--- src/rtl/prm_edge_pkg.sv ---
// rtl/prm_edge_pkg.sv - shared widths, state encoding and config packing for the PRM edge sweep
package prm_edge_pkg;

  localparam int JOINT_W    = 5;
  localparam int NUM_JOINTS = 3;
  localparam int CFG_W      = JOINT_W * NUM_JOINTS;

  typedef enum logic [1:0] {
    IDLE  = 2'd0,
    RUN   = 2'd1,
    DRAIN = 2'd2,
    DONE  = 2'd3
  } state_e;

  typedef struct packed {
    logic [JOINT_W-1:0] j2;
    logic [JOINT_W-1:0] j1;
    logic [JOINT_W-1:0] j0;
  } cfg_t;

endpackage

--- src/rtl/prm_joint_interp.sv ---
// rtl/prm_joint_interp.sv - per-joint linear interpolator with rounded fixed-point accumulator
module prm_joint_interp
  import prm_edge_pkg::*;
#(
  parameter int LOG2_STEPS = 3
) (
  input  logic               clk,
  input  logic               rst_n,
  input  logic               load,
  input  logic               step,
  input  logic [JOINT_W-1:0] start_in,
  input  logic [JOINT_W-1:0] end_in,
  output logic [JOINT_W-1:0] sample
);

  localparam int ACC_W = JOINT_W + 1 + LOG2_STEPS;
  localparam logic signed [ACC_W-1:0] HALF = ACC_W'(1 << (LOG2_STEPS - 1));

  logic [JOINT_W-1:0]      start_q;
  logic signed [JOINT_W:0] delta_q;
  logic signed [ACC_W-1:0] acc_q;

  always_ff @(posedge clk or negedge rst_n) begin
    if (!rst_n) begin
      start_q <= '0;
      delta_q <= '0;
      acc_q   <= '0;
    end else if (load) begin
      start_q <= start_in;
      delta_q <= $signed({1'b0, end_in}) - $signed({1'b0, start_in});
      acc_q   <= '0;
    end else if (step) begin
      acc_q <= acc_q + $signed({{LOG2_STEPS{delta_q[JOINT_W]}}, delta_q});
    end
  end

  // Result is always within 0..31, so the sum can be formed modulo 2^JOINT_W.
  assign sample = start_q + JOINT_W'((acc_q + HALF) >>> LOG2_STEPS);

endmodule

--- src/rtl/prm_edge_sweep_seq.sv ---
// rtl/prm_edge_sweep_seq.sv - sequences interpolated edge samples into the obstacle checker
module prm_edge_sweep_seq
  import prm_edge_pkg::*;
#(
  parameter int LOG2_STEPS = 3,
  parameter int CHK_LAT    = 0
) (
  input  logic                  clk,
  input  logic                  rst_n,
  input  logic                  req_valid,
  output logic                  req_ready,
  input  logic [CFG_W-1:0]      req_start,
  input  logic [CFG_W-1:0]      req_end,
  output logic [CFG_W-1:0]      chk_vec,
  input  logic                  chk_mask,
  output logic                  rsp_valid,
  input  logic                  rsp_ready,
  output logic                  rsp_blocked,
  output logic [LOG2_STEPS:0]   rsp_idx
);

  localparam int K_W  = LOG2_STEPS + 1;
  localparam int P_N  = CHK_LAT + 1;
  localparam int TK_W = P_N * K_W;
  localparam logic [K_W-1:0] K_LAST  = K_W'(1 << LOG2_STEPS);
  localparam logic [P_N-1:0] TOP_BIT = P_N'(1) << CHK_LAT;

  localparam logic [1:0] ST_IDLE  = IDLE;
  localparam logic [1:0] ST_RUN   = RUN;
  localparam logic [1:0] ST_DRAIN = DRAIN;
  localparam logic [1:0] ST_DONE  = DONE;

  logic [1:0]         state;
  logic [K_W-1:0]     k_q;
  // Stage 0 is aligned with chk_vec; the result for a tag appears at stage CHK_LAT.
  logic [P_N-1:0]     tag_v;
  logic [TK_W-1:0]    tag_k;
  cfg_t               start_cfg, end_cfg;
  logic [JOINT_W-1:0] s0, s1, s2;
  logic               load, issue, hit_now, last_issue, pipe_clear;
  logic [K_W-1:0]     emerge_k;

  assign start_cfg = req_start;
  assign end_cfg   = req_end;
  assign req_ready = (state == ST_IDLE);
  assign rsp_valid = (state == ST_DONE);
  assign load      = req_ready && req_valid;

  always_comb begin
    emerge_k   = tag_k[CHK_LAT*K_W +: K_W];
    hit_now    = tag_v[CHK_LAT] && chk_mask && !rsp_blocked;
    issue      = (state == ST_RUN) && !hit_now;
    last_issue = issue && (k_q == K_LAST);
    pipe_clear = ((tag_v & ~TOP_BIT) == '0);
  end

  prm_joint_interp #(.LOG2_STEPS(LOG2_STEPS)) u_j0 (
    .clk(clk), .rst_n(rst_n), .load(load), .step(issue),
    .start_in(start_cfg.j0), .end_in(end_cfg.j0), .sample(s0)
  );
  prm_joint_interp #(.LOG2_STEPS(LOG2_STEPS)) u_j1 (
    .clk(clk), .rst_n(rst_n), .load(load), .step(issue),
    .start_in(start_cfg.j1), .end_in(end_cfg.j1), .sample(s1)
  );
  prm_joint_interp #(.LOG2_STEPS(LOG2_STEPS)) u_j2 (
    .clk(clk), .rst_n(rst_n), .load(load), .step(issue),
    .start_in(start_cfg.j2), .end_in(end_cfg.j2), .sample(s2)
  );

  always_ff @(posedge clk or negedge rst_n) begin
    if (!rst_n) begin
      state       <= ST_IDLE;
      k_q         <= '0;
      tag_v       <= '0;
      tag_k       <= '0;
      chk_vec     <= '0;
      rsp_blocked <= 1'b0;
      rsp_idx     <= '0;
    end else begin
      tag_v <= (tag_v << 1) | P_N'(issue);
      tag_k <= (tag_k << K_W) | TK_W'(k_q);
      if (issue) begin
        chk_vec <= {s2, s1, s0};
        k_q     <= k_q + K_W'(1);
      end
      // Only the first returned hit is recorded; later hits are dropped.
      if (hit_now) begin
        rsp_blocked <= 1'b1;
        rsp_idx     <= emerge_k;
      end
      case (state)
        ST_IDLE: begin
          if (req_valid) begin
            state <= ST_RUN;
            k_q   <= '0;
          end
        end
        ST_RUN: begin
          if (hit_now || last_issue) state <= ST_DRAIN;
        end
        ST_DRAIN: begin
          if (pipe_clear) state <= ST_DONE;
        end
        default: begin
          if (rsp_ready) begin
            state       <= ST_IDLE;
            rsp_blocked <= 1'b0;
            rsp_idx     <= '0;
          end
        end
      endcase
    end
  end

endmodule

--- config.mk ---
export PLATFORM = ihp-sg13g2
export DESIGN_NAME = prm_edge_sweep_seq
export DESIGN_NICKNAME = d
export VERILOG_FILES = /design/src/rtl/prm_edge_pkg.sv /design/src/rtl/prm_joint_interp.sv /design/src/rtl/prm_edge_sweep_seq.sv
export SDC_FILE = /design/constraint.sdc
export NUM_CORES = 1
export LEC_CHECK = 0
export ABC_AREA = 1
export BUFFER_PORTS_ARGS = -buffer_cell sg13g2_buf_2
export CORE_ASPECT_RATIO = 0.9
export CORE_MARGIN = 25
export CORE_UTILIZATION = 45
export CTS_CLUSTER_SIZE = 6
export DETAILED_ROUTE_END_ITERATION = 6
export PLACE_DENSITY = 0.67
export SLEW_MARGIN = 25
export SYNTH_ARGS = -nofsm -noshare
export SYNTH_HDL_FRONTEND = slang
export SYNTH_SLANG_ARGS = --single-unit
--- constraint.sdc ---
create_clock -name clk -period 1.1 [get_ports clk]
set_input_delay 0.165 -clock clk [delete_from_list [all_inputs] [get_ports clk]]
set_output_delay 0.165 -clock clk [all_outputs]
set_load 0.01 [all_outputs]
[Word-level counts from Yosys, hierarchy flattened]
Index checks and enable logic that the tools add are counted.
Word-level totals
  bits in registers: 91
  input bits: 35
  output and inout port bits: 22
  word-level logic and storage cells: 67
Cells by class
  $add $sub $neg: 13
  equal/unequal tests: 6
  mux-type cells: 19
  reduce and logical (&&, ||, !) cells: 13
Operator list (count)
  $mux W9: 6
  $add A9 B6 Y9: 3
  $add A8 B4 Y8 const B: 3
  $mux W4: 6
  $sub A5 B5 Y6: 3
  $add A5 B5 Y5: 3
  $mux W2: 3
  $pmux W2 S3: 1
  $logic_and A1 B1 Y1: 5
  $add A4 B1 Y4 const B: 1
  $eq A2 B2 Y1 const B: 2
  $eq A4 B4 Y1 const B: 1
  $reduce_bool A4 Y1: 1
  $mux W1: 3
  $reduce_and A3 Y1: 1
  $reduce_or A3 Y1: 1
  $eq A2 B1 Y1 const B: 1
  $logic_not A1 Y1: 2
  $logic_not A2 Y1: 1
  $ne A2 B1 Y1 const B: 1
  $ne A2 B2 Y1 const B: 1
  $reduce_bool A2 Y1: 1
  $logic_or A1 B1 Y1: 1

[Longest topological paths before layout]
Gate-level depths: netlist (run 1).
  depth after elaboration: 8
  depth in mapped cells: 15
  gate-level depth less buffers: 15

[By module]
Synthesis (run 1) repeated with hierarchy kept, for this count alone.
Second synthesis, totals
  cells, all modules: 590
  area total of the unflattened synthesis: 9217.2 um^2
By module, submodules not included
  prm_joint_interp: instances 3, cells an instance 163, area each 2315.2 um^2, seq. area each 930.8 um^2
  prm_edge_sweep_seq: instances 1, cells an instance 101, area each 2271.6 um^2, seq. area each 1518.7 um^2

[Worst setup path after synthesis (run 1)]
Ideal clock, no wire load.
  path kind: register to register
  from: reg u_j2.acc_q[3]
  to: reg chk_vec[14]
  setup time: 0.121 ns
  arrival: 1.047 ns
  slack: -0.068 ns
  cell stages (with the launch flop): 11
  clock period less this slack: 1.168 ns
  cells stage by stage: dfrbpq_1 nand2_2 xnor2_1 xnor2_1 nor2_2 o21ai_1 o21ai_1 nand2_2 nand2_2 xnor2_1 a21oi_2
On the way
  cells in the longest elaborated chain, start to end: 2
RTL lines
  start, declared: RTL line prm_joint_interp.sv:21  | logic signed [ACC_W-1:0] acc_q;
  start signal, assigned: RTL line prm_joint_interp.sv:33  | acc_q <= acc_q + $signed({{LOG2_STEPS{delta_q[JOINT_W]}}, delta_q});
  $add A8 B4 Y8: RTL line prm_joint_interp.sv:38  | assign sample = start_q + JOINT_W'((acc_q + HALF) >>> LOG2_STEPS);
  $add A5 B5 Y5: RTL line prm_joint_interp.sv:38
  end signal, assigned: RTL line prm_edge_sweep_seq.sv:83  | chk_vec <= {s2, s1, s0};
  end, declared: RTL line prm_edge_sweep_seq.sv:14  | output logic [CFG_W-1:0] chk_vec,
No other way between the ends.
A chain may end at the register's enable or synchronous reset.

[Worst setup path after layout (run 1)]
  from: reg u_j2.acc_q[2]
  to: reg chk_vec[14]
The elaborated chain is that of the path after synthesis.

==> results of run 1 <==
state kept, by name, summed over array words and instances (netlist names):
register / count
rsp_blocked: 1
u_j0.acc_q: 8
k_q: 4
chk_vec: 15
u_j2.delta_q: 6
rsp_idx: 4
tag_v: 1
u_j2.acc_q: 8
emerge_k: 4
state: 2
u_j1.acc_q: 8
u_j2.start_q: 5
u_j1.delta_q: 6
u_j0.start_q: 5
u_j1.start_q: 5
u_j0.delta_q: 6
stage by stage:
step | hold WS (ns) | setup TNS, ns
2_1_floorplan | 0.203 | -0.125
3_3_place_gp | 0.213 | -0.781
3_5_place_dp | 0.214 | -2.01
4_1_cts | 0.0346 | -1.23
5_1_grt | 0.0220 | -3.41
6_report | 0.0475 | -1.83
power breakdown:
part / internal, mW / total, mW / switching [mW]
Combinational: 4.00 / 8.44 / 4.44
Sequential: 6.57 / 7.21 / 0.640
Clock: 2.27 / 3.33 / 1.06
Total: 12.8 / 19.0 / 6.14
cell usage in the layout (no fill, tap or decap), types with 4 or more instances in the layout:
cell type,instances
inv_2,6
nor2_2,11
a21oi_1,38
a21oi_2,11
buf_16,16
nor3_2,4
buf_8,19
xor2_1,24
buf_2,84
xnor2_1,57
nor3_1,8
nand2b_1,5
nand2_1,81
dfrbpq_1,72
dfrbpq_2,16
o21ai_1,67
nor2b_1,4
nand2_2,41
buf_1,184
nand3_1,18
inv_1,78
nor2_1,51
repair_timing:
| action | in CTS | in global routing |
|---|---|---|
| setup buffers | 81 | 18 |
| resized for setup | 20 | 44 |
| pin swaps | 22 | 19 |
| endpoints found under the setup margin | 25 | 39 |
worst max-delay path: stages (launching register included):
cell and delay (ns):
dfrbpq_2 0.20, nand2_2 0.09, xnor2_1 0.15, xnor2_1 0.18
nor2_2 0.08, o21ai_1 0.11, o21ai_1 0.10, nand2_2 0.05
nand2_2 0.05, xnor2_1 0.11, a21oi_2 0.06
Yosys cell counts:
master	n	area (um2)
mux2_1	1	18.1
nand3_1	18	163
o21ai_1	67	608
a21o_1	1	12.7
buf_2	5	45.4
nor3_1	12	109
inv_2	3	21.8
a21oi_1	46	417
dfrbpq_1	88	4310
nor2_1	54	392
a21oi_2	3	43.5
nand2_2	31	337
xnor2_1	57	827
buf_1	14	102
xor2_1	24	348
and2_1	2	18.1
a221oi_1	3	43.5
nand2_1	91	660
nor2b_1	6	54.4
inv_1	73	397
nor2_2	8	87.1
nand2b_1	5	45.4
nand3b_1	2	25.4
worst paths after layout:
| path | to | slack [ns] | start |
|---|---|---|---|
| max in group asynchronous | u_j2.start_q[3] | 0.64 | rst_n |
| worst min-delay path | u_j0.start_q[0] | 0.05 | req_start[0] |
| worst max register to register | chk_vec[14] | -0.19 | u_j2.acc_q[2] |
| worst min register to register | emerge_k[2] | 0.22 | k_q[2] |
| worst max-delay path | chk_vec[14] | -0.19 | u_j2.acc_q[2] |
| min in group asynchronous | u_j0.delta_q[5] | 0.15 | rst_n |
kinds of logic (layout without fill, tap and decap cells):
family                    Yosys count  after routing  share of synthesized area (%)
buffers and inverters              95            387                           6.23
muxes                               1              1                          0.200
xor gates and xnor gates           81             81                           12.9
DFF                                88             88                           47.4
AOI/OAI and AO/OA                 120            120                           12.4
and+or+nand+nor                   229            229                           20.8
final cells by class:
| cell class | count | area share (%) |
|---|---|---|
| inverter | 76 | 3.42 |
| clock buffer | 24 | 6.44 |
| clock inverter | 8 | 0.351 |
| timing repair buffer | 279 | 19.9 |
| multi-input combinational | 431 | 34.9 |
| sequential | 88 | 35.0 |
per-layer routing:
metal,vias to the layer above,routed length (um)
Metal5,-,0
Metal4,0,738
Metal3,122,7360
Metal2,2055,11100
Metal1,2596,-
==> run metrics, run 1 <==
Hold Buf Count CTS 0; Layout Skew 0.0122 ns; TritonCTS clock tree done; Synth Register Bits 88; RSZ-0062 raised after global routing yes; max-fanout violation count 1; GP Congestion 0.498; detailed placer's ending HPWL 13.9 mm; outcome finished with violations; tap cells 0; Fin. Hold Viols 0; Worst Reg-to-Reg Cells 10; syn avg cell area 14.8 um2; GR Layer Usage Metal2 19.7%; global routing usage on Metal3 10.0%; post-route ant nets 0; Post-route DRC 0; wire length per cell 21.2 um; Worst Path Required 1.27 ns; maximum vdd ir drop 27.9 mV; grt Metal4 use 0.218%; hold crit path type in2reg; Die X 200 um; Reg area 4340 um2; gr busiest metal Metal2; Post-Place Cell Area 10800 um2; Starting DRT DRC Count 263; failing checks max-fanout violations, negative setup slack; Layout area overhead 36.6%; Post-Syn Instances 614; first-pass GRT wire length 31.1 mm; final core utilization 62.9%; actual slew at the worst max-slew pin 0.233 ns; core area 19700 um2; vias in the first global route 4906; worst slack at placement -0.132 ns; CTS max path bufs 2; initial antenna violation count 0; final WL 19.2 mm; Starting Density 46.0%; fin crit share 117%; syn_nets 649; min cycle time layout 1.29 ns; Synth Cell Area 9090 um2; routed vias/inst 5.27; Unique masters post-synth 23; die area 36900 um2; max frequency 0.775 GHz; Arrival @ worst endpoint 1.46 ns; Tot GR Track Use 7.21%; # fillers 1001; layout cell share with drive strength beyond 1 23.2%; Clock Tree Root buf_8; share of the yosys chip area belonging to registers 47.4%; total power draw 19.0 mW; crit end category flop; fin area 12400 um2; total gr overflow 0; H-tree depth 4; slew margin rel. 90.7%; row count 35; clock latency on the worst-skew pair 0.30 ns; port buffer count 56; element type at the critical path start flop; DRT Pass-1 Iters 4; Setup violations, final 18; clock-pin slew on the worst setup and hold paths 0.03 ns; YS warnings 1; Leakage 552 nW; ANT cells 0; PD cells 1530 nW/um2; crit path max fanout 3; largest net degree at the start of global routing 17; layout net count 928; Max-Cap Viols 0; Hold Path Stages 3; Crit Path Class reg2reg; num ports 57; CTS Sinks 88; Post-Layout Cell Count 906; CTS Buf Count 17; final worst slack -0.191 ns; area occupied by multi-input gates 4340 um2; Post-Place Cells 805; Die Height 185 um; max-slew violation count 0; via count 4773
(Power assumes the default switching activity.)
==> run 2: changes to the inputs <==
- SETUP_SLACK_MARGIN: default -> 0.4
==> run 2 against run 1 <==
Effect of this change:
- the flow still finishes with violations (max-fanout violations, negative setup slack)
- total power is 13% higher
- sequential share of layout area decreased by 4.2 points
- cell area rose by 14%
- hold slack better by 0.0012 ns
- global-route usage grew 0.15 points
- critical path type unchanged
- highest routed layer is now Metal5
==> run metrics, run 2 (synthesis gave the netlist of run 1 again) <==
layout cell share with drive strength beyond 1 33.6%; routed vias/inst 5.30; element type at the critical path start flop; num ports 57; crit end category flop; Leakage 495 nW; post-route ant nets 0; PD cells 1510 nW/um2; core area 19700 um2; Starting Density 46.0%; CTS max path bufs 2; TritonCTS clock tree done; detailed placer's ending HPWL 13.4 mm; initial antenna violation count 0; Final TNS setup -2.55 ns; Hold Buf Count CTS 0; wire length per cell 21.4 um; tap cells 0; ANT cells 0; fin crit share 117%; total gr overflow 0; max-slew violation count 0; Die Height 185 um; DR WL Metal3 7.66 mm; RSZ-0062 raised after global routing yes; crit path max fanout 3; DRT Pass-1 Iters 4; Metal4 Wirelength 796 um; maximum vdd ir drop 19.9 mV; Setup violations, final 31; final worst slack -0.186 ns; Tot GR Track Use 7.37%; commonest non-fill, non-tap cells in the layout 196 x buf_1, 88 x buf_2, 71 x inv_1, 71 x dfrbpq_1, 67 x o21ai_1; Clock Tree Root buf_8; slew margin rel. 90.1%; Crit Path Class reg2reg; final WL 20.4 mm; Fin. Hold Viols 0; row count 35; Post-Layout Cell Count 954; die area 36900 um2; CTS Buf Count 17; Max-Cap Viols 0; first-pass GRT wire length 31.7 mm; Layout Skew 0.00653 ns; clock-pin slew on the worst setup and hold paths 0.03 ns; failing checks max-fanout violations, negative setup slack; P_int 14.6 mW; Die X 200 um; Worst Path Required 1.26 ns; commonest non-fill, non-tap cell in the layout buf_1; Arrival @ worst endpoint 1.44 ns; vias in the first global route 4966; Post-Place Cells 796; clock latency on the worst-skew pair 0.30 ns; Post-route DRC 0; # fillers 884; actual slew at the worst max-slew pin 0.248 ns; layout net count 977; clock power share 15.4%; min cycle time layout 1.29 ns; max-fanout violation count 1; Largest Register chk_vec; R2R setup slack -0.19 ns; max frequency 0.777 GHz; Layout area overhead 55.2%; via count 5055; port buffer count 56; Psw 6.78 mW; GP Congestion 0.512; outcome finished with violations; Logic pwr share 50.8%; Flop pwr share 33.8%; largest net degree at the start of global routing 17; Largest register FFs 15; H-tree depth 4; CTS Sinks 88; Metal2 WL 11.9 mm; hold crit path type in2reg; Starting DRT DRC Count 225; Switching Share 31.7%
## run 2: repair_timing
| item | CTS | global route |
|---|---|---|
| setup endpoints to repair | 104 | 105 |
| setup buffers | 91 | 36 |
| pin swaps | 27 | 30 |
| gates resized for setup | 136 | 54 |
## run 2: stage by stage
stage / hold slack, ns / instance area [um2] / worst slack (ns) / total power, mW / util, %
after global placement: 0.217 / 10800 / -0.0539 / 14.0 / 54.9
after floorplan: 0.203 / 9680 / -0.0472 / 12.3 / -
after global routing: 0.0355 / 14100 / -0.270 / 22.7 / 71.4
final: 0.0488 / 14100 / -0.186 / 21.4 / 71.4
after detailed placement: 0.223 / 10800 / -0.106 / 14.3 / 54.9
after CTS: 0.0260 / 13500 / -0.100 / 20.1 / 68.3
## run 2: final cells by class
type,count,area (um2),share of cell area [%]
multi-input cells,431,4640,32.9
repair buffers,328,3830,27.2
clock buffers,23,793,5.62
clock inverters,8,43.5,0.309
inverters,76,463,3.28
flip-flops and latches,88,4340,30.8
## run 2: worst paths after layout
| path | from | endpoint | depth (start not counted) |
|---|---|---|---|
| max in group asynchronous | rst_n | rsp_idx[0] | 3 |
| min in group asynchronous | rst_n | chk_vec[13] | 1 |
| hold / removal | req_start[7] | u_j1.start_q[2] | 3 |
| hold reg to reg | k_q[2] | emerge_k[2] | 0 |
| setup / recovery | u_j1.delta_q[1] | u_j1.acc_q[6] | 14 |
| setup reg to reg | u_j1.delta_q[1] | u_j1.acc_q[6] | 14 |
## run 2: routing by layer
layer / part of all wire, % / track usage, %
Metal2: 58 / 20.1
Metal3: 38 / 10.4
Metal4: 3.9 / 0.0847
Metal5: 0.12 / 0
## run 2: power by group through the flow
| stage | clock network [mW] | logic, mW | registers (mW) |
|---|---|---|---|
| after global placement | 0 | 6.77 | 7.21 |
| after global routing | 3.48 | 11.8 | 7.35 |
| final | 3.28 | 10.9 | 7.23 |
| after CTS | 3.34 | 9.58 | 7.22 |
| after detailed placement | 0 | 7.04 | 7.23 |
| after floorplan | 0 | 5.11 | 7.20 |
## run 2: worst max-delay path, stage by stage (launching register included)
cell and delay, ns:
dfrbpq_2 0.19, xor2_1 0.15, nand2_2 0.09, nand2_2 0.05, nand2_2 0.06, nand2_2 0.05, nand2_2 0.06, nand2_2 0.05
nand2_2 0.05, nand2_2 0.05, buf_1 0.08, nand2_2 0.05, nand3_1 0.05, nand2_1 0.05, o21ai_1 0.10
==> run 3: changes to the inputs <==
- ABC_AREA: 1 -> default
- CAP_MARGIN: default -> 5
==> run 3 against run 2 <==
Effect of this change:
- the run still ends with max-fanout violations, negative setup slack unresolved
- sequential power down 1%
- register-to-register slack worse by 0.05 ns
- worst setup slack lost 0.048 ns
- largest power group unchanged
- critical endpoint unchanged
- die area grew 2.8%
- utilization shrank 0.53 points
- count of clock-buffer cells in the layout is 1 higher
- total power fell by 14%
- routed wire length rose by 5.7%
- hold slack improved by 0.018 ns
- non-clock buffer count is 31 lower
- combinational power down 27%
- cell count fell by 5.5%
==> run metrics, run 3 <==
outcome finished with violations; failing checks max-fanout violations, negative setup slack; Logic pwr share 43.3%; clock power share 18.1%; crit path max fanout 3; element type at the critical path start flop; tap cells 0; Post-Syn Instances 610; layout net count 924; share of the yosys chip area belonging to registers 45.7%; worst slack at placement -0.144 ns; Leakage 517 nW; core area 20100 um2; layout cell share with drive strength beyond 1 32.4%; worst setup path start u_j1.delta_q[1]; Crit Path Class reg2reg; slew margin rel. 91.0%; Arrival @ worst endpoint 1.50 ns; Synth Cell Area 9430 um2; count leader, synth dfrbpq_1; Fin. Hold Viols 0; routed vias/inst 5.74; Flop pwr share 38.6%; ANT cells 0; Synth Register Bits 88; GP Congestion 0.502; R2R setup slack -0.23 ns; CTS Buf Count 17; syn avg cell area 15.5 um2; max-slew violation count 0; row count 35; Layout Skew 0.00921 ns; Unique masters post-synth 31; Die Height 187 um; CP max stage delay 0.28 ns; fin crit share 121%; post-route ant nets 0; Cell Chain, Critical Path a22oi_1 > nor3_2 > nor4_1 > or4_1 > buf_1 > mux2_1 > xnor2_1 > o21ai_1; crit path to u_j1.acc_q[6]; commonest non-fill, non-tap cell in the layout buf_1; TritonCTS clock tree done; P_int 13.1 mW; via count 5178; DRT Pass-1 Iters 4; largest net degree at the start of global routing 17; min cycle time layout 1.33 ns; total power draw 18.5 mW; Setup violations, final 24; reg2reg end u_j1.acc_q[6]; largest cells by area after synthesis dfrbpq_1 46%, xnor2_1 8.2%, o21ai_1 7.6%, nand2_1 5.8%, a21oi_1 3.8%; Starting DRT DRC Count 329; clock latency on the worst-skew pair 0.30 ns; Worst Reg-to-Reg Cells 8; Starting Density 46.8%; initial antenna violation count 0; total gr overflow 0; Reg-to-Reg Start u_j1.delta_q[1]; hold crit path type in2reg; syn_nets 645; actual slew at the worst max-slew pin 0.227 ns; wire length per cell 23.9 um; detailed placer's ending HPWL 14.7 mm; Tot GR Track Use 7.25%; Die X 203 um; final worst slack -0.234 ns; maximum vdd ir drop 27.6 mV; predominant post-synthesis flop cell dfrbpq_1; # fillers 853; Post-route DRC 0; Switching Share 28.9%; YS warnings 1; RSZ-0062 raised after global routing yes; DR WL Metal3 9.70 mm; Metal2 WL 11.2 mm; commonest non-fill, non-tap cells in the layout 162 x buf_1, 79 x o21ai_1, 77 x buf_2; H-tree depth 4; Yosys top cell by area dfrbpq_1; PD cells 1290 nW/um2; port buffer count 56; Clock Tree Root buf_8; num ports 57; Synth top cells by count 88 x dfrbpq_1, 79 x o21ai_1, 75 x nand2_1; die area 38000 um2; Largest register FFs 15; max frequency 0.749 GHz; CTS max path bufs 2; clock-pin slew on the worst setup and hold paths 0.03 ns; Largest Register chk_vec; Max-Cap Viols 0; Metal4 Wirelength 698 um; max-fanout violation count 1; Layout area overhead 51.3%; crit end category flop; Worst Path Required 1.27 ns; CTS Sinks 88; slowest library cell on the worst path or4_1; first-pass GRT wire length 32.7 mm; share of the synthesized area in the top cell type 45.7%; Psw 5.34 mW; final WL 21.5 mm; vias in the first global route 5138
==> run 3: timing repair <==
| item | 4_1_cts | 5_1_grt |
|---|---|---|
| hold buffers | 0 | 0 |
| setup endpoints to repair | 105 | 106 |
| pin swaps | 61 | 61 |
| endpoints found under the hold margin | 0 | 0 |
| setup buffers | 75 | 30 |
| gates resized for setup | 143 | 71 |
==> run 3: layer usage <==
layer   share of wire [%]  vias up  track usage (%)
Metal1                  -     2677                -
Metal2                 52     2370             17.5
Metal3                 45      131             12.0
Metal4                3.2        0           0.0682
Metal5                  0        -                0
==> run 3: critical path, delay by kind of cell, from the launching register on <==
family	cells	cell delay, ns
flip-flops	1	0.20
AO/OA/AOI/OAI	2	0.19
buffers and inverters	1	0.11
XOR/XNOR	1	0.09
AND/OR/NAND/NOR	3	0.48
multiplexers	1	0.13
==> run 3: layout make-up <==
class	count	area, um2	area share [%]
clock buffer	24	800	5.61
multi-input combinational	448	4960	34.7
inverter	37	221	1.55
timing repair buffer	297	3890	27.3
sequential	88	4360	30.5
clock inverter	8	43.5	0.305
==> run 3: how the worst min path moves through the flow <==
stage	start	end	slack, ns	depth (start not counted)
floorplan	k_q[3]	emerge_k[3]	0.19	0
finish	req_start[11]	u_j2.start_q[1]	0.07	3
global placement	k_q[3]	emerge_k[3]	0.20	0
detailed placement	k_q[3]	emerge_k[3]	0.20	0
CTS	req_start[11]	u_j2.start_q[1]	0.05	3
global route	req_start[10]	u_j2.start_q[0]	0.04	2
==> run 3: kinds of logic (layout without fill, tap and decap cells) <==
| group | count (synthesis) | after routing | share of synthesized area (%) |
|---|---|---|---|
| XOR/XNOR | 75 | 75 | 11.5 |
| AND/OR/NAND/NOR | 215 | 215 | 19.2 |
| buffers and inverters | 74 | 366 | 6.19 |
| AO/OA/AOI/OAI | 148 | 148 | 15.4 |
| multiplexers | 10 | 10 | 1.92 |
| flip-flops | 88 | 88 | 45.7 |
==> run 3: power groups by stage <==
stage	Combinational, mW	Sequential [mW]	Clock [mW]
2_1_floorplan	4.15	6.92	0
3_3_place_gp	5.10	7.04	0
3_5_place_dp	5.29	7.08	0
4_1_cts	7.19	7.08	3.36
5_1_grt	8.68	7.26	3.51
6_report	8.00	7.14	3.34
==> run 3: stage by stage <==
| stage | utilization [%] | TNS, ns | hold slack [ns] | std cells | instance area, um2 |
|---|---|---|---|---|---|
| 6_report | 70.9 | -2.24 | 0.0668 | 902 | 14300 |
| 5_1_grt | 70.9 | -5.46 | 0.0421 | 902 | 14300 |
| 4_1_cts | 67.2 | -1.18 | 0.0499 | 872 | 13500 |
| 3_5_place_dp | 54.2 | -1.38 | 0.200 | 765 | 10900 |
| 3_3_place_gp | 54.2 | -0.549 | 0.200 | 765 | 10900 |
| 2_1_floorplan | - | -0.497 | 0.193 | 610 | 10100 |
